===== src/rtl/mux_scan_pkg.sv =====
// Shared constants and state encoding for the mux scan sequencer.
package mux_scan_pkg;
    localparam int SEL_W         = 3;
    localparam int NUM_CH        = 2 ** SEL_W;
    localparam int DWELL_W_DEF   = 8;

    typedef enum logic [1:0] {
        ST_IDLE  = 2'd0,
        ST_SEEK  = 2'd1,
        ST_DWELL = 2'd2
    } scan_state_e;
endpackage


===== src/rtl/next_channel_finder.sv =====
// Combinational priority search: lowest set mask bit at or above from_idx.
module next_channel_finder
    import mux_scan_pkg::*;
(
    input  logic [NUM_CH-1:0] mask,
    input  logic [SEL_W-1:0]  from_idx,
    output logic              found,
    output logic [SEL_W-1:0]  idx
);
    logic [NUM_CH-1:0] cand;

    generate
        for (genvar gi = 0; gi < NUM_CH; gi++) begin : g_cand
            assign cand[gi] = mask[gi] && (SEL_W'(gi) >= from_idx);
        end
    endgenerate

    // Walk downward so the lowest candidate is the last one written.
    always_comb begin
        found = 1'b0;
        idx   = '0;
        for (int i = NUM_CH - 1; i >= 0; i--) begin
            if (cand[i]) begin
                found = 1'b1;
                idx   = SEL_W'(i);
            end
        end
    end
endmodule


===== src/rtl/mux_scan_sequencer.sv =====
// Walks a latched channel mask, driving mux select/enable with a programmable dwell
// and a one-cycle break-before-make gap between channels.
module mux_scan_sequencer
    import mux_scan_pkg::*;
#(
    parameter int DWELL_W = DWELL_W_DEF
) (
    input  logic               clk,
    input  logic               rst_n,
    input  logic               start,
    input  logic               stop,
    input  logic [NUM_CH-1:0]  ch_mask,
    input  logic [DWELL_W-1:0] dwell,
    input  logic               continuous,
    output logic [SEL_W-1:0]   select,
    output logic               enable,
    output logic               sample_stb,
    output logic               busy,
    output logic               done
);
    scan_state_e        state_q;
    logic [NUM_CH-1:0]  mask_q;
    logic [DWELL_W-1:0] dwell_q;
    logic [DWELL_W-1:0] cnt_q;
    logic               cont_q;
    logic [SEL_W-1:0]   search_idx_q;
    logic [SEL_W-1:0]   select_q;
    logic               enable_q;
    logic               stb_q;
    logic               busy_q;
    logic               done_q;

    logic               seek_found;
    logic [SEL_W-1:0]   seek_idx;
    logic               above_found;
    logic [SEL_W-1:0]   above_idx;
    logic [SEL_W-1:0]   above_from_d;
    logic               more_above_d;

    next_channel_finder u_seek (
        .mask     (mask_q),
        .from_idx (search_idx_q),
        .found    (seek_found),
        .idx      (seek_idx)
    );

    // The +1 index wraps at the top channel, so the top channel never has anything above.
    assign above_from_d = select_q + SEL_W'(1);
    assign more_above_d = above_found && (select_q != SEL_W'(NUM_CH - 1));

    next_channel_finder u_above (
        .mask     (mask_q),
        .from_idx (above_from_d),
        .found    (above_found),
        .idx      (above_idx)
    );

    always_ff @(posedge clk or negedge rst_n) begin
        if (!rst_n) begin
            state_q      <= ST_IDLE;
            mask_q       <= '0;
            dwell_q      <= '0;
            cnt_q        <= '0;
            cont_q       <= 1'b0;
            search_idx_q <= '0;
            select_q     <= '0;
            enable_q     <= 1'b0;
            stb_q        <= 1'b0;
            busy_q       <= 1'b0;
            done_q       <= 1'b0;
        end else begin
            done_q <= 1'b0;
            case (state_q)
                ST_IDLE: begin
                    if (start && !stop && (ch_mask != '0)) begin
                        mask_q       <= ch_mask;
                        dwell_q      <= dwell;
                        cont_q       <= continuous;
                        search_idx_q <= '0;
                        busy_q       <= 1'b1;
                        state_q      <= ST_SEEK;
                    end
                end
                ST_SEEK: begin
                    if (stop || !seek_found) begin
                        busy_q  <= 1'b0;
                        state_q <= ST_IDLE;
                    end else begin
                        select_q <= seek_idx;
                        enable_q <= 1'b1;
                        cnt_q    <= dwell_q;
                        stb_q    <= (dwell_q == '0);
                        state_q  <= ST_DWELL;
                    end
                end
                ST_DWELL: begin
                    if (stop) begin
                        enable_q <= 1'b0;
                        stb_q    <= 1'b0;
                        busy_q   <= 1'b0;
                        state_q  <= ST_IDLE;
                    end else if (cnt_q != '0) begin
                        cnt_q <= cnt_q - DWELL_W'(1);
                        stb_q <= (cnt_q == DWELL_W'(1));
                    end else begin
                        enable_q <= 1'b0;
                        stb_q    <= 1'b0;
                        if (more_above_d) begin
                            search_idx_q <= above_from_d;
                            state_q      <= ST_SEEK;
                        end else if (cont_q) begin
                            search_idx_q <= '0;
                            state_q      <= ST_SEEK;
                        end else begin
                            busy_q  <= 1'b0;
                            done_q  <= 1'b1;
                            state_q <= ST_IDLE;
                        end
                    end
                end
                default: begin
                    enable_q <= 1'b0;
                    stb_q    <= 1'b0;
                    busy_q   <= 1'b0;
                    state_q  <= ST_IDLE;
                end
            endcase
        end
    end

    assign select     = select_q;
    assign enable     = enable_q;
    assign sample_stb = stb_q;
    assign busy       = busy_q;
    assign done       = done_q;

    logic unused_above;
    assign unused_above = ^above_idx;
endmodule


===== config.mk =====
export PLATFORM = ihp-sg13g2
export DESIGN_NAME = mux_scan_sequencer
export DESIGN_NICKNAME = d
export VERILOG_FILES = /design/src/rtl/mux_scan_pkg.sv /design/src/rtl/next_channel_finder.sv /design/src/rtl/mux_scan_sequencer.sv
export SDC_FILE = /design/constraint.sdc
export NUM_CORES = 1
export LEC_CHECK = 0
export BUFFER_PORTS_ARGS = -buffer_cell sg13g2_buf_4
export CELL_PAD_IN_SITES_DETAIL_PLACEMENT = 0
export CELL_PAD_IN_SITES_GLOBAL_PLACEMENT = 2
export CORE_UTILIZATION = 36
export CTS_BUF_LIST = sg13g2_buf_2
export DETAILED_ROUTE_END_ITERATION = 12
export PLACE_DENSITY_LB_ADDON = 0.1
export SYNTH_ARGS = -nofsm -noshare
export SYNTH_HDL_FRONTEND = slang
export SYNTH_HIERARCHICAL = 1
export SYNTH_SLANG_ARGS = --single-unit

===== constraint.sdc =====
create_clock -name clk -period 1.74 [get_ports clk]
set_clock_uncertainty 0.2 [all_clocks]
set_input_delay 0.435 -clock clk [delete_from_list [all_inputs] [get_ports clk]]
set_output_delay 0.435 -clock clk [all_outputs]
set_load 0.01 [all_outputs]

Yosys cells after proc, flatten, opt, wreduce, memory -nomap -nowiden
Cells that the tools add are included.

Flip-flop bits (word level): 37. Word-level logic and storage cells: 137. Output and inout bits: 7. Bits of input ports: 21.

Equal/unequal tests: 14. Order comparisons: 14. Add/subtract/negate cells: 2. Muxes and demuxes: 60. Bitwise logic cells: 2. Reduce and logical (&&, ||, !) cells: 34.

Operator list (number): 3-bit two-way mux (13); 1-bit two-way mux (34); 8-bit two-way mux (3); 3-bit >= comparator, first input constant (6); 1-bit logical AND (17); 8-bit case mux with 2 select lines (1); 8-bit nonzero test (2); 3-bit inequality test, second input constant (5); 1-bit by 3-bit >= comparator with 1-bit output, first input constant (4); 2-bit by 3-bit >= comparator with 1-bit output, first input constant (4); 2-bit inequality test, second input constant (6); 5-bit AND reduction (2); 1-bit case mux with 3 select lines (3); 8-bit by 1-bit equality test with 1-bit output, second input constant (1); 8-bit logical NOT (1); 2-bit two-way mux (4); 2-bit AND reduction (4); 8-bit by 1-bit subtractor with 8-bit output, second input constant (1); 2-bit case mux with 3 select lines (1); 3-bit case mux with 2 select lines (1); 4-bit AND reduction (1); 2-bit nonzero test (2); 3-bit by 1-bit adder with 3-bit output, second input constant (1); 3-bit AND reduction (1); 6 further kinds (8).

Depth between registers and ports, before layout
Gate-level depths: netlist of the first run.

Word-level depth: 15. Gate-level depth with buffers: 12. Gate-level depth less buffers: 11.

By module
The synthesis of the first run kept the hierarchy.

Modules (own cells, without submodules): mux_scan_sequencer (area each 3244.0 um^2, sequential area each 1812.6 um^2, cells an instance 169, times used 1); next_channel_finder (area each 353.7 um^2, sequential area each 0.0 um^2, cells an instance 36, times used 2).

Worst setup path after synthesis of the first run
Ideal clock, no wire load.

Path type: register to register. Start: register select_q[0], in the netlist select[0]. End: register search_idx_q[0]. Path slack: 0.074 ns. Buffers on the path: 1. Clock period less this slack: 1.666 ns. Setup time: 0.128 ns. Arrival time: 1.338 ns. Cell stages (with the launch flop): 13. Data required time: 1.412 ns. Cell sequence: dfrbpq_1 -> and2_1 -> xnor2_1 -> inv_1 -> buf_8 -> nor2_1 -> o21ai_1 -> nand4_1 -> inv_1 -> a221oi_1 -> nand3_1 -> or2_1 -> o21ai_1.

Longest elaborated chain between the ends: 15. Elaborated cells on any way between the ends: 30. Those cells by class: 1 x add/sub; 7 x order compare; 2 x eq/ne; 11 x mux; 9 x reduce/logical.

Ends and longest elaborated chain: from (decl) (RTL line mux_scan_sequencer.sv:27) `logic [SEL_W-1:0] select_q;`; from (signal assigned) (RTL line mux_scan_sequencer.sv:89) `select_q <= seek_idx;`; 3-bit by 1-bit adder with 3-bit output (*) (RTL line mux_scan_sequencer.sv:48) `assign above_from_d = select_q + SEL_W'(1);`; net above_from_d[2] (RTL line mux_scan_sequencer.sv:37) `logic [SEL_W-1:0] above_from_d;`; 3-bit >= comparator (RTL line next_channel_finder.sv:14) `assign cand[gi] = mask[gi] && (SEL_W'(gi) >= from_idx);`; 1-bit logical AND (RTL line next_channel_finder.sv:14); 1-bit two-way mux (6 in a row) (RTL line next_channel_finder.sv:23) `if (cand[i]) begin`; 1-bit two-way mux (*) (RTL line next_channel_finder.sv:23); net above_found (RTL line mux_scan_sequencer.sv:35) `logic above_found;`; 1-bit logical AND (*) (RTL line mux_scan_sequencer.sv:49) `assign more_above_d = above_found && (select_q != SEL_W'(NUM_CH - 1));`; 3-bit two-way mux (RTL line mux_scan_sequencer.sv:108) `if (more_above_d) begin`; 3-bit two-way mux (RTL line mux_scan_sequencer.sv:102) `end else if (cnt_q != '0) begin`; 3-bit two-way mux (RTL line mux_scan_sequencer.sv:97) `if (stop) begin`; 3-bit case mux with 2 select lines (RTL line mux_scan_sequencer.sv:73) `case (state_q)`; to (signal assigned) (RTL line mux_scan_sequencer.sv:109) `search_idx_q <= above_from_d;`; to (decl) (RTL line mux_scan_sequencer.sv:26) `logic [SEL_W-1:0] search_idx_q;`.

The timed path passes the listed nets; every way through them passes the cells marked *. The select of a mux whose other input is x is not followed. A chain may end at the register's enable or synchronous reset.

Worst setup path after layout of the first run
Start: register select_q[0], in the netlist select[0]. End: register search_idx_q[1].

The elaborated chain is that of the path after synthesis.

==> summary.md, run 1 <==
| Metric | Value |
|---|---|
| I/O Buffers | 27 |
| CTS tree | built |
| Hold Slack | 0.0969 ns |
| Worst min-delay path class | flop to flop |
| Pins Over Slew Limit | 0 |
| Failing checks | negative setup slack |
| Sequential cell fraction of total power | 0.607 |
| Clock power share | 0.111 |
| Vias in the first global route | 1902 |
| # setup viols final | 2 |
| Post-DP HPWL | 5690 um |
| Synth-to-Final Area Change | 19.6% |
| # fillers | 607 |
| Max cap viols | 0 |
| Top delay family on crit path | simple AND/OR/NAND/NOR gates |
| Setup TNS | -0.0239 ns |
| Area of the multi-input gates | 0.00174 sq mm |
| Max clock buf depth | 2 |
| Psw | 0.714 mW |
| Final core occ | 0.450 |
| First-pass GRT wire length | 11400 um |
| Slowest stage cell, crit path | dfrbpq_2 |
| CP bufs+invs | 3 |
| WL per Instance | 24.8 um |
| Placement Rows | 26 |
| Vias per cell | 5.98 |
| Design Area, Final | between 0.004 and 0.005 sq mm |
| CTS Buf Count | 9 |
| Sequential Area | 0.00181 sq mm |
| Worst-path clk slew | roughly 0.070 ns |
| Worst vdd rail ir drop | 8.76 mV |
| Placed Instances | roughly 270 |
| Core Region | 0.00995 sq mm |
| Cell area after placement | roughly 0.0043 sq mm |
| Wirelength, routed | slightly above 7000 um |
| Max Clk Rate | 569 MHz |
| Via Count | between 1500 and 2000 |
| DRT iter0 DRCs | 73 |
| Crit path arrival time | between 1.5 and 2 ns |
| Die Ht | around 140 um |
| WS Path Type | flop to flop |
| Die ar. | 0.0188 sq mm |
| Ys Warns | 5 |
| Final hold vios | 0 |
| Pwr Density | 596 mW/mm^2 |
| Congestion Overflow GR | 0 |
| Io pins | 28 |
| Worst slack, placed | -0.0529 ns |
| GP Congestion | around 0.5 |
| Tapcells | 0 |
| Synthesized Nets | 240 |
| Initial DRT Pass Iterations | 4 |
| Share of post-route cells with drive strength above 1 | 0.208 |
| Final min period | 1.76 ns |
| RSZ-0062 raised after global routing | yes |
| Endpoint class of the critical path | flop |
| DRT antenna net count | 0 |
| N_diodes | 0 |
| CP max stage delay | 0.23 ns |
| Combinational share of power | 0.282 |
| Initial core utilization | 0.376 |
| Fin crit share | 1.01 |
| Total power | 2.67 mW |
| CP required | 1.66 ns |
| Final Worst Setup Slack | -0.0167 ns |
| Post-Syn Area per Cell | 17.1 sq um |
| Crit path launch type | flop |
| # DRC | 0 |
| Die X-Extent | 137 um |
| Status | finished with violations |
| Crit path top cell by count | o21ai_1 |
| Post-Synthesis Cells | 219 |
| Switching part of the total power | 0.267 |
| Cell Area, Synth | 0.00375 sq mm |
| Initial antenna violation count | 0 |
| Int Power | 1.96 mW |
| Post-route insts no fill | 293 |
| H-tree Lvls | 3 |
| Leakage | about 370 nW |
| Post-CTS Hold Buffers | 0 |
| Crit-path max FO | 6 |
| Clock Latency Late Sink | 0.25 ns |
| TritonCTS Sinks | 37 |
| Largest net degree at the start of global routing | 9 |
| Worst slew pin tran | 0.312 ns |
| Max-fanout violation count | 0 |
| Fin nets | 313 |
| Root buffer cell | buf_2 |
| Max-Slew Margin vs Limit | 0.876 |
| Total GRT Usage | 0.0542 |
| Critical-path cell list | and2_1 > xnor2_1 > inv_2 > nand3_1 > a21oi_2 > nand4_1 > inv_1 > a221oi_1 > buf_1 > nor2_2 > o21ai_1 > o21ai_1 |
registers in the layout, summed over array words and instances, names as in the netlist:
| signal | count |
|---|---|
| cont_q | 1 |
| busy | 1 |
| mask_q | 8 |
| dwell_q | 8 |
| enable | 1 |
| done | 1 |
| state_q | 2 |
| select | 3 |
| cnt_q | 8 |
| search_idx_q | 3 |
| sample_stb | 1 |
routing by layer:
metal   routed length, um  vias up  GRT usage
Metal3               3910       15      0.107
Metal1                  -      945          -
Metal4                 56        0          0
Metal2               3290      793      0.109
Metal5                  0        -          0
area by class of cell:
cell class | count | area share
repair buffers | 69 | 0.162
clock inverters | 3 | 0.00364
clock buffers | 9 | 0.0182
flip-flops and latches | 37 | 0.405
multi-input cells | 160 | 0.389
inverters | 15 | 0.0223
repair_timing:
action	CTS	global route
resized for setup	4	5
hold endpoints to repair	0	0
setup buffers	1	8
pin swaps	2	8
endpoints found under the setup margin	4	6
layout by cell type, fill, tap and decap left out, types with 5 or more instances in the layout:
cell type	count
buf_2	13
dfrbpq_1	36
nand2_1	11
a21oi_1	14
a21o_1	7
nor4_1	5
inv_1	14
mux2_1	19
nor2_1	12
o21ai_1	27
a22oi_1	8
nand2b_1	5
and2_1	5
nor2b_1	7
buf_1	36
buf_4	28
or2_1	6
nand3_1	5
power by group through the flow:
stage / combinational, mW / sequential [mW] / clock, mW
6_report: 0.752 / 1.62 / 0.298
5_1_grt: 0.833 / 1.64 / 0.347
4_1_cts: 0.709 / 1.62 / 0.314
3_5_place_dp: 0.698 / 1.64 / 0
3_3_place_gp: 0.705 / 1.64 / 0
2_1_floorplan: 0.484 / 1.61 / 0
worst min-delay path, stage by stage, from the launching register on:
cell and delay (ns):
dfrbpq_1 0.19, inv_1 0.03, a21oi_1 0.05
worst paths after layout:
path	slack, ns	cells past startpoint	endpoint	start
max in group asynchronous	0.74	3	mask_q[2]$_DFFE_PN0P_	rst_n
hold reg to reg	0.1	2	busy$_DFFE_PN0P_	busy$_DFFE_PN0P_
setup / recovery	-0.02	12	search_idx_q[1]$_DFFE_PN0P_	select[0]$_DFFE_PN0P_
hold / removal	0.1	2	busy$_DFFE_PN0P_	busy$_DFFE_PN0P_
setup reg to reg	-0.02	12	search_idx_q[1]$_DFFE_PN0P_	select[0]$_DFFE_PN0P_
min in group asynchronous	0.20	1	busy$_DFFE_PN0P_	rst_n
Note: power is estimated with default switching activity, not from simulation.
==> inputs of run 2 (changes only) <==
PLACE_DENSITY = 0.8   (was default)
PLACE_DENSITY_LB_ADDON = default   (was 0.1)
==> run 2 against run 1 <==
  * The run still ends with negative setup slack unresolved
  * Sequential share of layout area shrank 1.4 points
  * Non-clock buffer count grew 18
  * First-iteration DRC count grew 84%
  * Sequential cell count is the same
  * Clock-buffer cell count is the same
  * Final area grew 3.8%
  * Fmax shrank 3.1%
  * Global-route usage grew 0.71 points
  * Highest routed layer unchanged
==> summary.md, run 2 (synthesized netlist as in run 1, its figures left out) <==
| Metric | Value |
|---|---|
| Congestion Overflow GR | 0 (unchanged) |
| Die ar. | 0.0188 sq mm (unchanged) |
| Endpoint class of the critical path | flop (unchanged) |
| DRT antenna net count | 0 (unchanged) |
| Fin crit share | 1.04 (was 1.01) |
| RSZ-0062 raised after global routing | yes (unchanged) |
| Total GRT Usage | 0.0614 (was 0.0542) |
| Metal2 usage | 0.155 (was 0.109) |
| Fin nets | 331 (was 313) |
| Max-Slew Margin vs Limit | 0.862 (was 0.876) |
| Worst vdd rail ir drop | 4.34 mV (was 8.76 mV) |
| Leakage | 355 nW (was 366 nW) |
| Psw | 0.759 mW (was 0.714 mW) |
| Final Worst Setup Slack | -0.0725 ns (was -0.0167 ns) |
| Max-fanout violation count | 0 (unchanged) |
| Initial antenna violation count | 0 (unchanged) |
| Int Power | 2.04 mW (was 1.96 mW) |
| Worst min-delay path class | flop to flop (unchanged) |
| Crit path arrival time | 1.75 ns (was 1.68 ns) |
| H-tree Lvls | 3 (unchanged) |
| Share of post-route cells with drive strength above 1 | 0.203 (was 0.208) |
| Top delay family on crit path | simple AND/OR/NAND/NOR gates (unchanged) |
| DRT iter0 DRCs | 134 (was 73) |
| Top Registers | cnt_q: 8 flops, dwell_q: 8 flops, mask_q: 8 flops (unchanged) |
| CP bufs+invs | 4 (was 3) |
| Switching part of the total power | 0.271 (was 0.267) |
| Placed Instances | 267 (was 272) |
| Most common cell after layout, fill and taps aside | buf_1 |
| N_diodes | 0 (unchanged) |
| Worst slack, placed | -0.0913 ns (was -0.0529 ns) |
| # setup viols final | 5 (was 2) |
| Crit path launch type | flop (unchanged) |
| Core Region | 0.00995 sq mm (unchanged) |
| CTS Buf Count | 9 (unchanged) |
| Post-DP HPWL | 5870 um (was 5690 um) |
| Clock Latency Late Sink | 0.26 ns (was 0.25 ns) |
| Max cap viols | 0 (unchanged) |
| Sequential cell fraction of total power | 0.578 (was 0.607) |
| Vias per cell | 6.10 (was 5.98) |
| Crit-path max FO | 4 (was 6) |
| Critical-path cell list | buf_1 > xnor2_1 > inv_2 > nand2_1 > a21oi_1 > or2_2 > nand4_1 > buf_2 > inv_2 > a221oi_1 > nand3_1 > or2_1 > o21ai_1 (was and2_1 > xnor2_1 > inv_2 > nand3_1 > a21oi_2 > nand4_1 > inv_1 > a221oi_1 > buf_1 > nor2_2 > o21ai_1 > o21ai_1) |
| Setup TNS | -0.221 ns (was -0.0239 ns) |
| Synth-to-Final Area Change | 24.1% (was 19.6%) |
| Clock power share | 0.109 (was 0.111) |
| TritonCTS Sinks | 37 (unchanged) |
| Crit path top cell by count | inv_2 (was o21ai_1) |
| # fillers | 609 (was 607) |
| CTS tree | built (unchanged) |
| Worst-path clk slew | 0.07 ns (about the same) |
| GR Util Metal4 | 0 (unchanged) |
| Failing checks | negative setup slack (unchanged) |
| Initial core utilization | 0.376 (unchanged) |
| Max Clk Rate | 552 MHz (was 569 MHz) |
| Worst slew pin tran | 0.347 ns (was 0.312 ns) |
| Wirelength, routed | 7980 um (was 7260 um) |
| GRT busiest layer | Metal2 (unchanged) |
| Pwr Density | 603 mW/mm^2 (was 596 mW/mm^2) |
| WL per Instance | 25.7 um (was 24.8 um) |
| First-pass GRT wire length | 12800 um (was 11400 um) |
| GP Congestion | 0.468 (was 0.501) |
| Most frequent cells in the layout | buf_1, dfrbpq_1, o21ai_1, buf_4, mux2_1 (was dfrbpq_1, buf_1, buf_4) |
| Metal3 Use GR | 0.0973 (was 0.107) |
| Final hold vios | 0 (unchanged) |
| Status | finished with violations (unchanged) |
| # DRC | 0 (unchanged) |
| Vias in the first global route | 1992 (was 1902) |
| CP required | 1.68 ns (was 1.66 ns) |
| Placement Rows | 26 (unchanged) |
| Die Ht | 137 um (unchanged) |
| Via Count | 1896 (was 1753) |
| CP max stage delay | 0.22 ns (was 0.23 ns) |
| Die X-Extent | 137 um (unchanged) |
| Largest net degree at the start of global routing | 9 (unchanged) |
| Total power | 2.80 mW (was 2.67 mW) |
| Io pins | 28 (unchanged) |
| I/O Buffers | 27 (unchanged) |
| Max clock buf depth | 2 (unchanged) |
| WS Path Type | flop to flop (unchanged) |
| Initial DRT Pass Iterations | 4 (unchanged) |
| Final min period | 1.81 ns (was 1.76 ns) |
| Tapcells | 0 (unchanged) |
| Post-route insts no fill | 311 (was 293) |
| Slowest stage cell, crit path | dfrbpq_2 (unchanged) |
| Combinational share of power | 0.312 (was 0.282) |
| Pins Over Slew Limit | 0 (unchanged) |
| Root buffer cell | buf_2 (unchanged) |
[run 2: cell count changes in the layout (fill, tap and decap cells not counted), sizes merged]
cell,change
buf,+18
[run 2: worst min-delay path: stages (launching register included)]
cell and delay (ns):
dfrbpq_1 0.19, inv_1 0.03, a21oi_1 0.05
[run 2: routing by layer]
metal	up-vias	wire, um
Metal4	0	205
Metal3	41	3640
Metal2	868	4140
Metal5	-	0
Metal1	987	-
[run 2: path summary, 6_finish.rpt]
kind | start | end | slack, ns | depth (start not counted)
worst min-delay path | busy$_DFFE_PN0P_ | busy$_DFFE_PN0P_ | 0.1 | 2
min in group asynchronous | rst_n | cnt_q[1]$_DFFE_PN0P_ | 0.31 | 2
worst max register to register | select[1]$_DFFE_PN0P_ | search_idx_q[0]$_DFFE_PN0P_ | -0.07 | 13
worst max-delay path | select[1]$_DFFE_PN0P_ | search_idx_q[0]$_DFFE_PN0P_ | -0.07 | 13
worst min register to register | busy$_DFFE_PN0P_ | busy$_DFFE_PN0P_ | 0.1 | 2
max in group asynchronous | rst_n | done$_DFF_PN0_ | 0.86 | 2
[run 2: stage by stage]
stage          cell area [sq um]   util  hold slack [ns]
2_1_floorplan               3750      -           0.0794
3_3_place_gp                4290  0.431           0.0872
3_5_place_dp                4290  0.431           0.0903
4_1_cts                     4570  0.459            0.109
5_1_grt                     4650  0.467            0.119
6_report                    4650  0.467           0.0995
[run 2: cell type report]
type                       instances  area [sq um]  share of cell area
inverter                          15           103              0.0222
timing repair buffer              87           900               0.194
multi-input combinational        160          1730               0.372
clock inverter                     3          16.3             0.00351
clock buffer                       9          81.6              0.0176
sequential                        37          1820               0.391
[run 2: power groups by stage]
stage | Combinational, mW | Sequential (mW) | Clock [mW]
4_1_cts | 0.807 | 1.62 | 0.317
2_1_floorplan | 0.484 | 1.61 | 0
3_3_place_gp | 0.698 | 1.65 | 0
6_report | 0.875 | 1.62 | 0.306
3_5_place_dp | 0.693 | 1.65 | 0
5_1_grt | 0.973 | 1.65 | 0.347
[run 2: repair_timing]
item                                    4_1_cts  5_1_grt
endpoints found under the hold margin         0        0
endpoints found under the setup margin        5       12
resized for setup                             4        7
hold buffers                                  0        0
setup buffers                                24       10
pin swaps                                     6        4
==> inputs of run 3 (changes only) <==
REMOVE_ABC_BUFFERS = 1   (was default)
SLEW_MARGIN = 25   (was default)
==> run 3 against run 2 <==
  * The run still ends with negative setup slack unresolved
  * Fmax up 4.1%
  * Final area about the same
  * Routed wire length down 4.7%
  * First-iteration DRC count down 49%
  * Critical path type unchanged
==> summary.md, run 3 (synthesized netlist as in run 1, its figures left out) <==
| Metric | Value |
|---|---|
| Max-Slew Margin vs Limit | 0.875 (was 0.862) |
| Status | finished with violations (unchanged) |
| Final Worst Setup Slack | -0.00117 ns (was -0.0725 ns) |
| I/O Buffers | 27 (unchanged) |
| Tapcells | 0 (unchanged) |
| CTS Buf Count | 9 (unchanged) |
| Fin nets | 335 (was 331) |
| H-tree Lvls | 3 (unchanged) |
| Io pins | 28 (unchanged) |
| DRT antenna net count | 0 (unchanged) |
| GP Congestion | 0.471 (was 0.468) |
| Initial antenna violation count | 0 (unchanged) |
| Via Count | 1866 (was 1896) |
| Post-CTS Hold Buffers | 0 (unchanged) |
| Share of post-route cells with drive strength above 1 | 0.197 (was 0.203) |
| First-pass GRT wire length | 12500 um (was 12800 um) |
| TritonCTS Sinks | 37 (unchanged) |
| Final hold vios | 0 (unchanged) |
| Crit path launch type | flop (unchanged) |
| Max Clk Rate | 574 MHz (was 552 MHz) |
| Congestion Overflow GR | 0 (unchanged) |
| Core Region | 0.00995 sq mm (unchanged) |
| Largest net degree at the start of global routing | 9 (unchanged) |
| Wirelength, routed | 7610 um (was 7980 um) |
| CP required | 1.67 ns (was 1.68 ns) |
| Psw | 0.750 mW (was 0.759 mW) |
| Max cap viols | 0 (unchanged) |
| Synth-to-Final Area Change | 24.1% (about the same) |
| Total GRT Usage | 0.0592 (was 0.0614) |
| R2R setup slack | -0.001 ns (was -0.07 ns) |
| Die Ht | 137 um (unchanged) |
| WL per Instance | 24.1 um (was 25.7 um) |
| Leakage | 358 nW (was 355 nW) |
| Int Power | 2.03 mW (was 2.04 mW) |
| Vias in the first global route | 2019 (was 1992) |
| # DRC | 0 (unchanged) |
| Fin crit share | 1.00 (was 1.04) |
| DRT iter0 DRCs | 69 (was 134) |
| Final min period | 1.74 ns (was 1.81 ns) |
| # setup viols final | 1 (was 5) |
| Worst min-delay path class | flop to flop (unchanged) |
| Worst vdd rail ir drop | 3.29 mV (was 4.34 mV) |
| Post-DP HPWL | 5820 um (was 5870 um) |
| Clock Latency Late Sink | 0.26 ns (about the same) |
| Pwr Density | 597 mW/mm^2 (was 603 mW/mm^2) |
| Most frequent cells in the layout | buf_1, dfrbpq_1, buf_4 (was buf_1, dfrbpq_1, o21ai_1, buf_4, mux2_1) |
| Most common cell after layout, fill and taps aside | buf_1 (unchanged) |
| Top Registers | cnt_q: 8 flops, dwell_q: 8 flops, mask_q: 8 flops (unchanged) |
| Vias per cell | 5.92 (was 6.10) |
| Worst-path clk slew | 0.06 ns (was 0.07 ns) |
| Crit-path max FO | 5 (was 4) |
| Root buffer cell | buf_2 (unchanged) |
| Worst slack, placed | -0.0572 ns (was -0.0913 ns) |
| Clock power share | 0.110 (was 0.109) |
| Initial DRT Pass Iterations | 4 (unchanged) |
| Max clock buf depth | 2 (unchanged) |
| Switching part of the total power | 0.270 (was 0.271) |
| Die X-Extent | 137 um (unchanged) |
| WS Path Type | flop to flop (unchanged) |
| Endpoint class of the critical path | flop (unchanged) |
| Crit path arrival time | 1.67 ns (was 1.75 ns) |
| RSZ-0062 raised after global routing | yes (unchanged) |
| Initial core utilization | 0.376 (unchanged) |
| N_diodes | 0 (unchanged) |
| Pins Over Slew Limit | 0 (unchanged) |
| Max-fanout violation count | 0 (unchanged) |
| Placement Rows | 26 (unchanged) |
| Die ar. | 0.0188 sq mm (unchanged) |
| Worst slew pin tran | 0.314 ns (was 0.347 ns) |
| Total power | 2.78 mW (was 2.80 mW) |
| Sequential cell fraction of total power | 0.584 (was 0.578) |
| CTS tree | built (unchanged) |
| Combinational share of power | 0.306 (was 0.312) |
| Failing checks | negative setup slack (unchanged) |
-- run 3: cell count changes in the layout (fill, tap and decap cells not counted), sizes merged --
cell  previous run  this run
buf             96       100
-- run 3: critical path, cell delays in order, from the launching register on --
cell      delay, ns
dfrbpq_2       0.22
and2_2         0.11
xnor2_1        0.11
buf_2          0.10
inv_2          0.04
nand3_1        0.10
a21oi_2        0.09
nand4_1        0.10
buf_2          0.11
inv_1          0.04
a221oi_1       0.08
buf_1          0.10
nor2_2         0.09
o21ai_1        0.08
o21ai_1        0.05
-- run 3: per-stage QoR --
stage,hold slack [ns],utilization,TNS [ns],instances,cell area (sq um)
3_3_place_gp,0.0853,0.438,-0.300,279,4360
4_1_cts,0.104,0.464,0,312,4620
3_5_place_dp,0.0874,0.438,-0.170,279,4360
2_1_floorplan,0.0794,-,0,212,3630
6_report,0.0963,0.467,-0.00117,315,4650
5_1_grt,0.112,0.467,-0.832,315,4650
-- run 3: power groups by stage --
| stage | registers [mW] | clock network (mW) | logic [mW] |
|---|---|---|---|
| after floorplan | 1.62 | 0 | 0.429 |
| after global placement | 1.64 | 0 | 0.728 |
| after detailed placement | 1.64 | 0 | 0.723 |
| after CTS | 1.62 | 0.312 | 0.825 |
| after global routing | 1.65 | 0.353 | 0.946 |
| final | 1.62 | 0.305 | 0.850 |
-- run 3: area by class of cell --
cell class	instances	area, sq um
clock buffers	9	81.6
clock inverters	3	16.3
fillers	596	5310
inverters	15	96.2
multi-input cells	160	1730
flip-flops and latches	37	1820
repair buffers	91	909
-- run 3: path summary, 6_finish.rpt --
check | depth (start not counted) | start | to
max reg2reg | 14 | select[0]$_DFFE_PN0P_ | search_idx_q[0]$_DFFE_PN0P_
max | 14 | select[0]$_DFFE_PN0P_ | search_idx_q[0]$_DFFE_PN0P_
min | 2 | busy$_DFFE_PN0P_ | busy$_DFFE_PN0P_
min in group asynchronous | 1 | rst_n | dwell_q[2]$_DFFE_PN0P_
max in group asynchronous | 3 | rst_n | search_idx_q[2]$_DFFE_PN0P_
min reg2reg | 2 | busy$_DFFE_PN0P_ | busy$_DFFE_PN0P_
-- run 3: what timing repair did --
| item | in CTS | in global routing |
|---|---|---|
| pin swaps | 2 | 7 |
| setup endpoints to repair | 4 | 15 |
| setup buffers | 22 | 4 |
| hold endpoints to repair | 0 | 0 |
| resized for setup | 4 | 2 |
-- run 3: per-layer routing --
metal / vias to the layer above / GRT usage / wire length [um]
Metal1: 993 / - / -
Metal2: 863 / 0.134 / 3890
Metal3: 10 / 0.106 / 3690
Metal4: 0 / 0 / 29
Metal5: - / 0 / 0
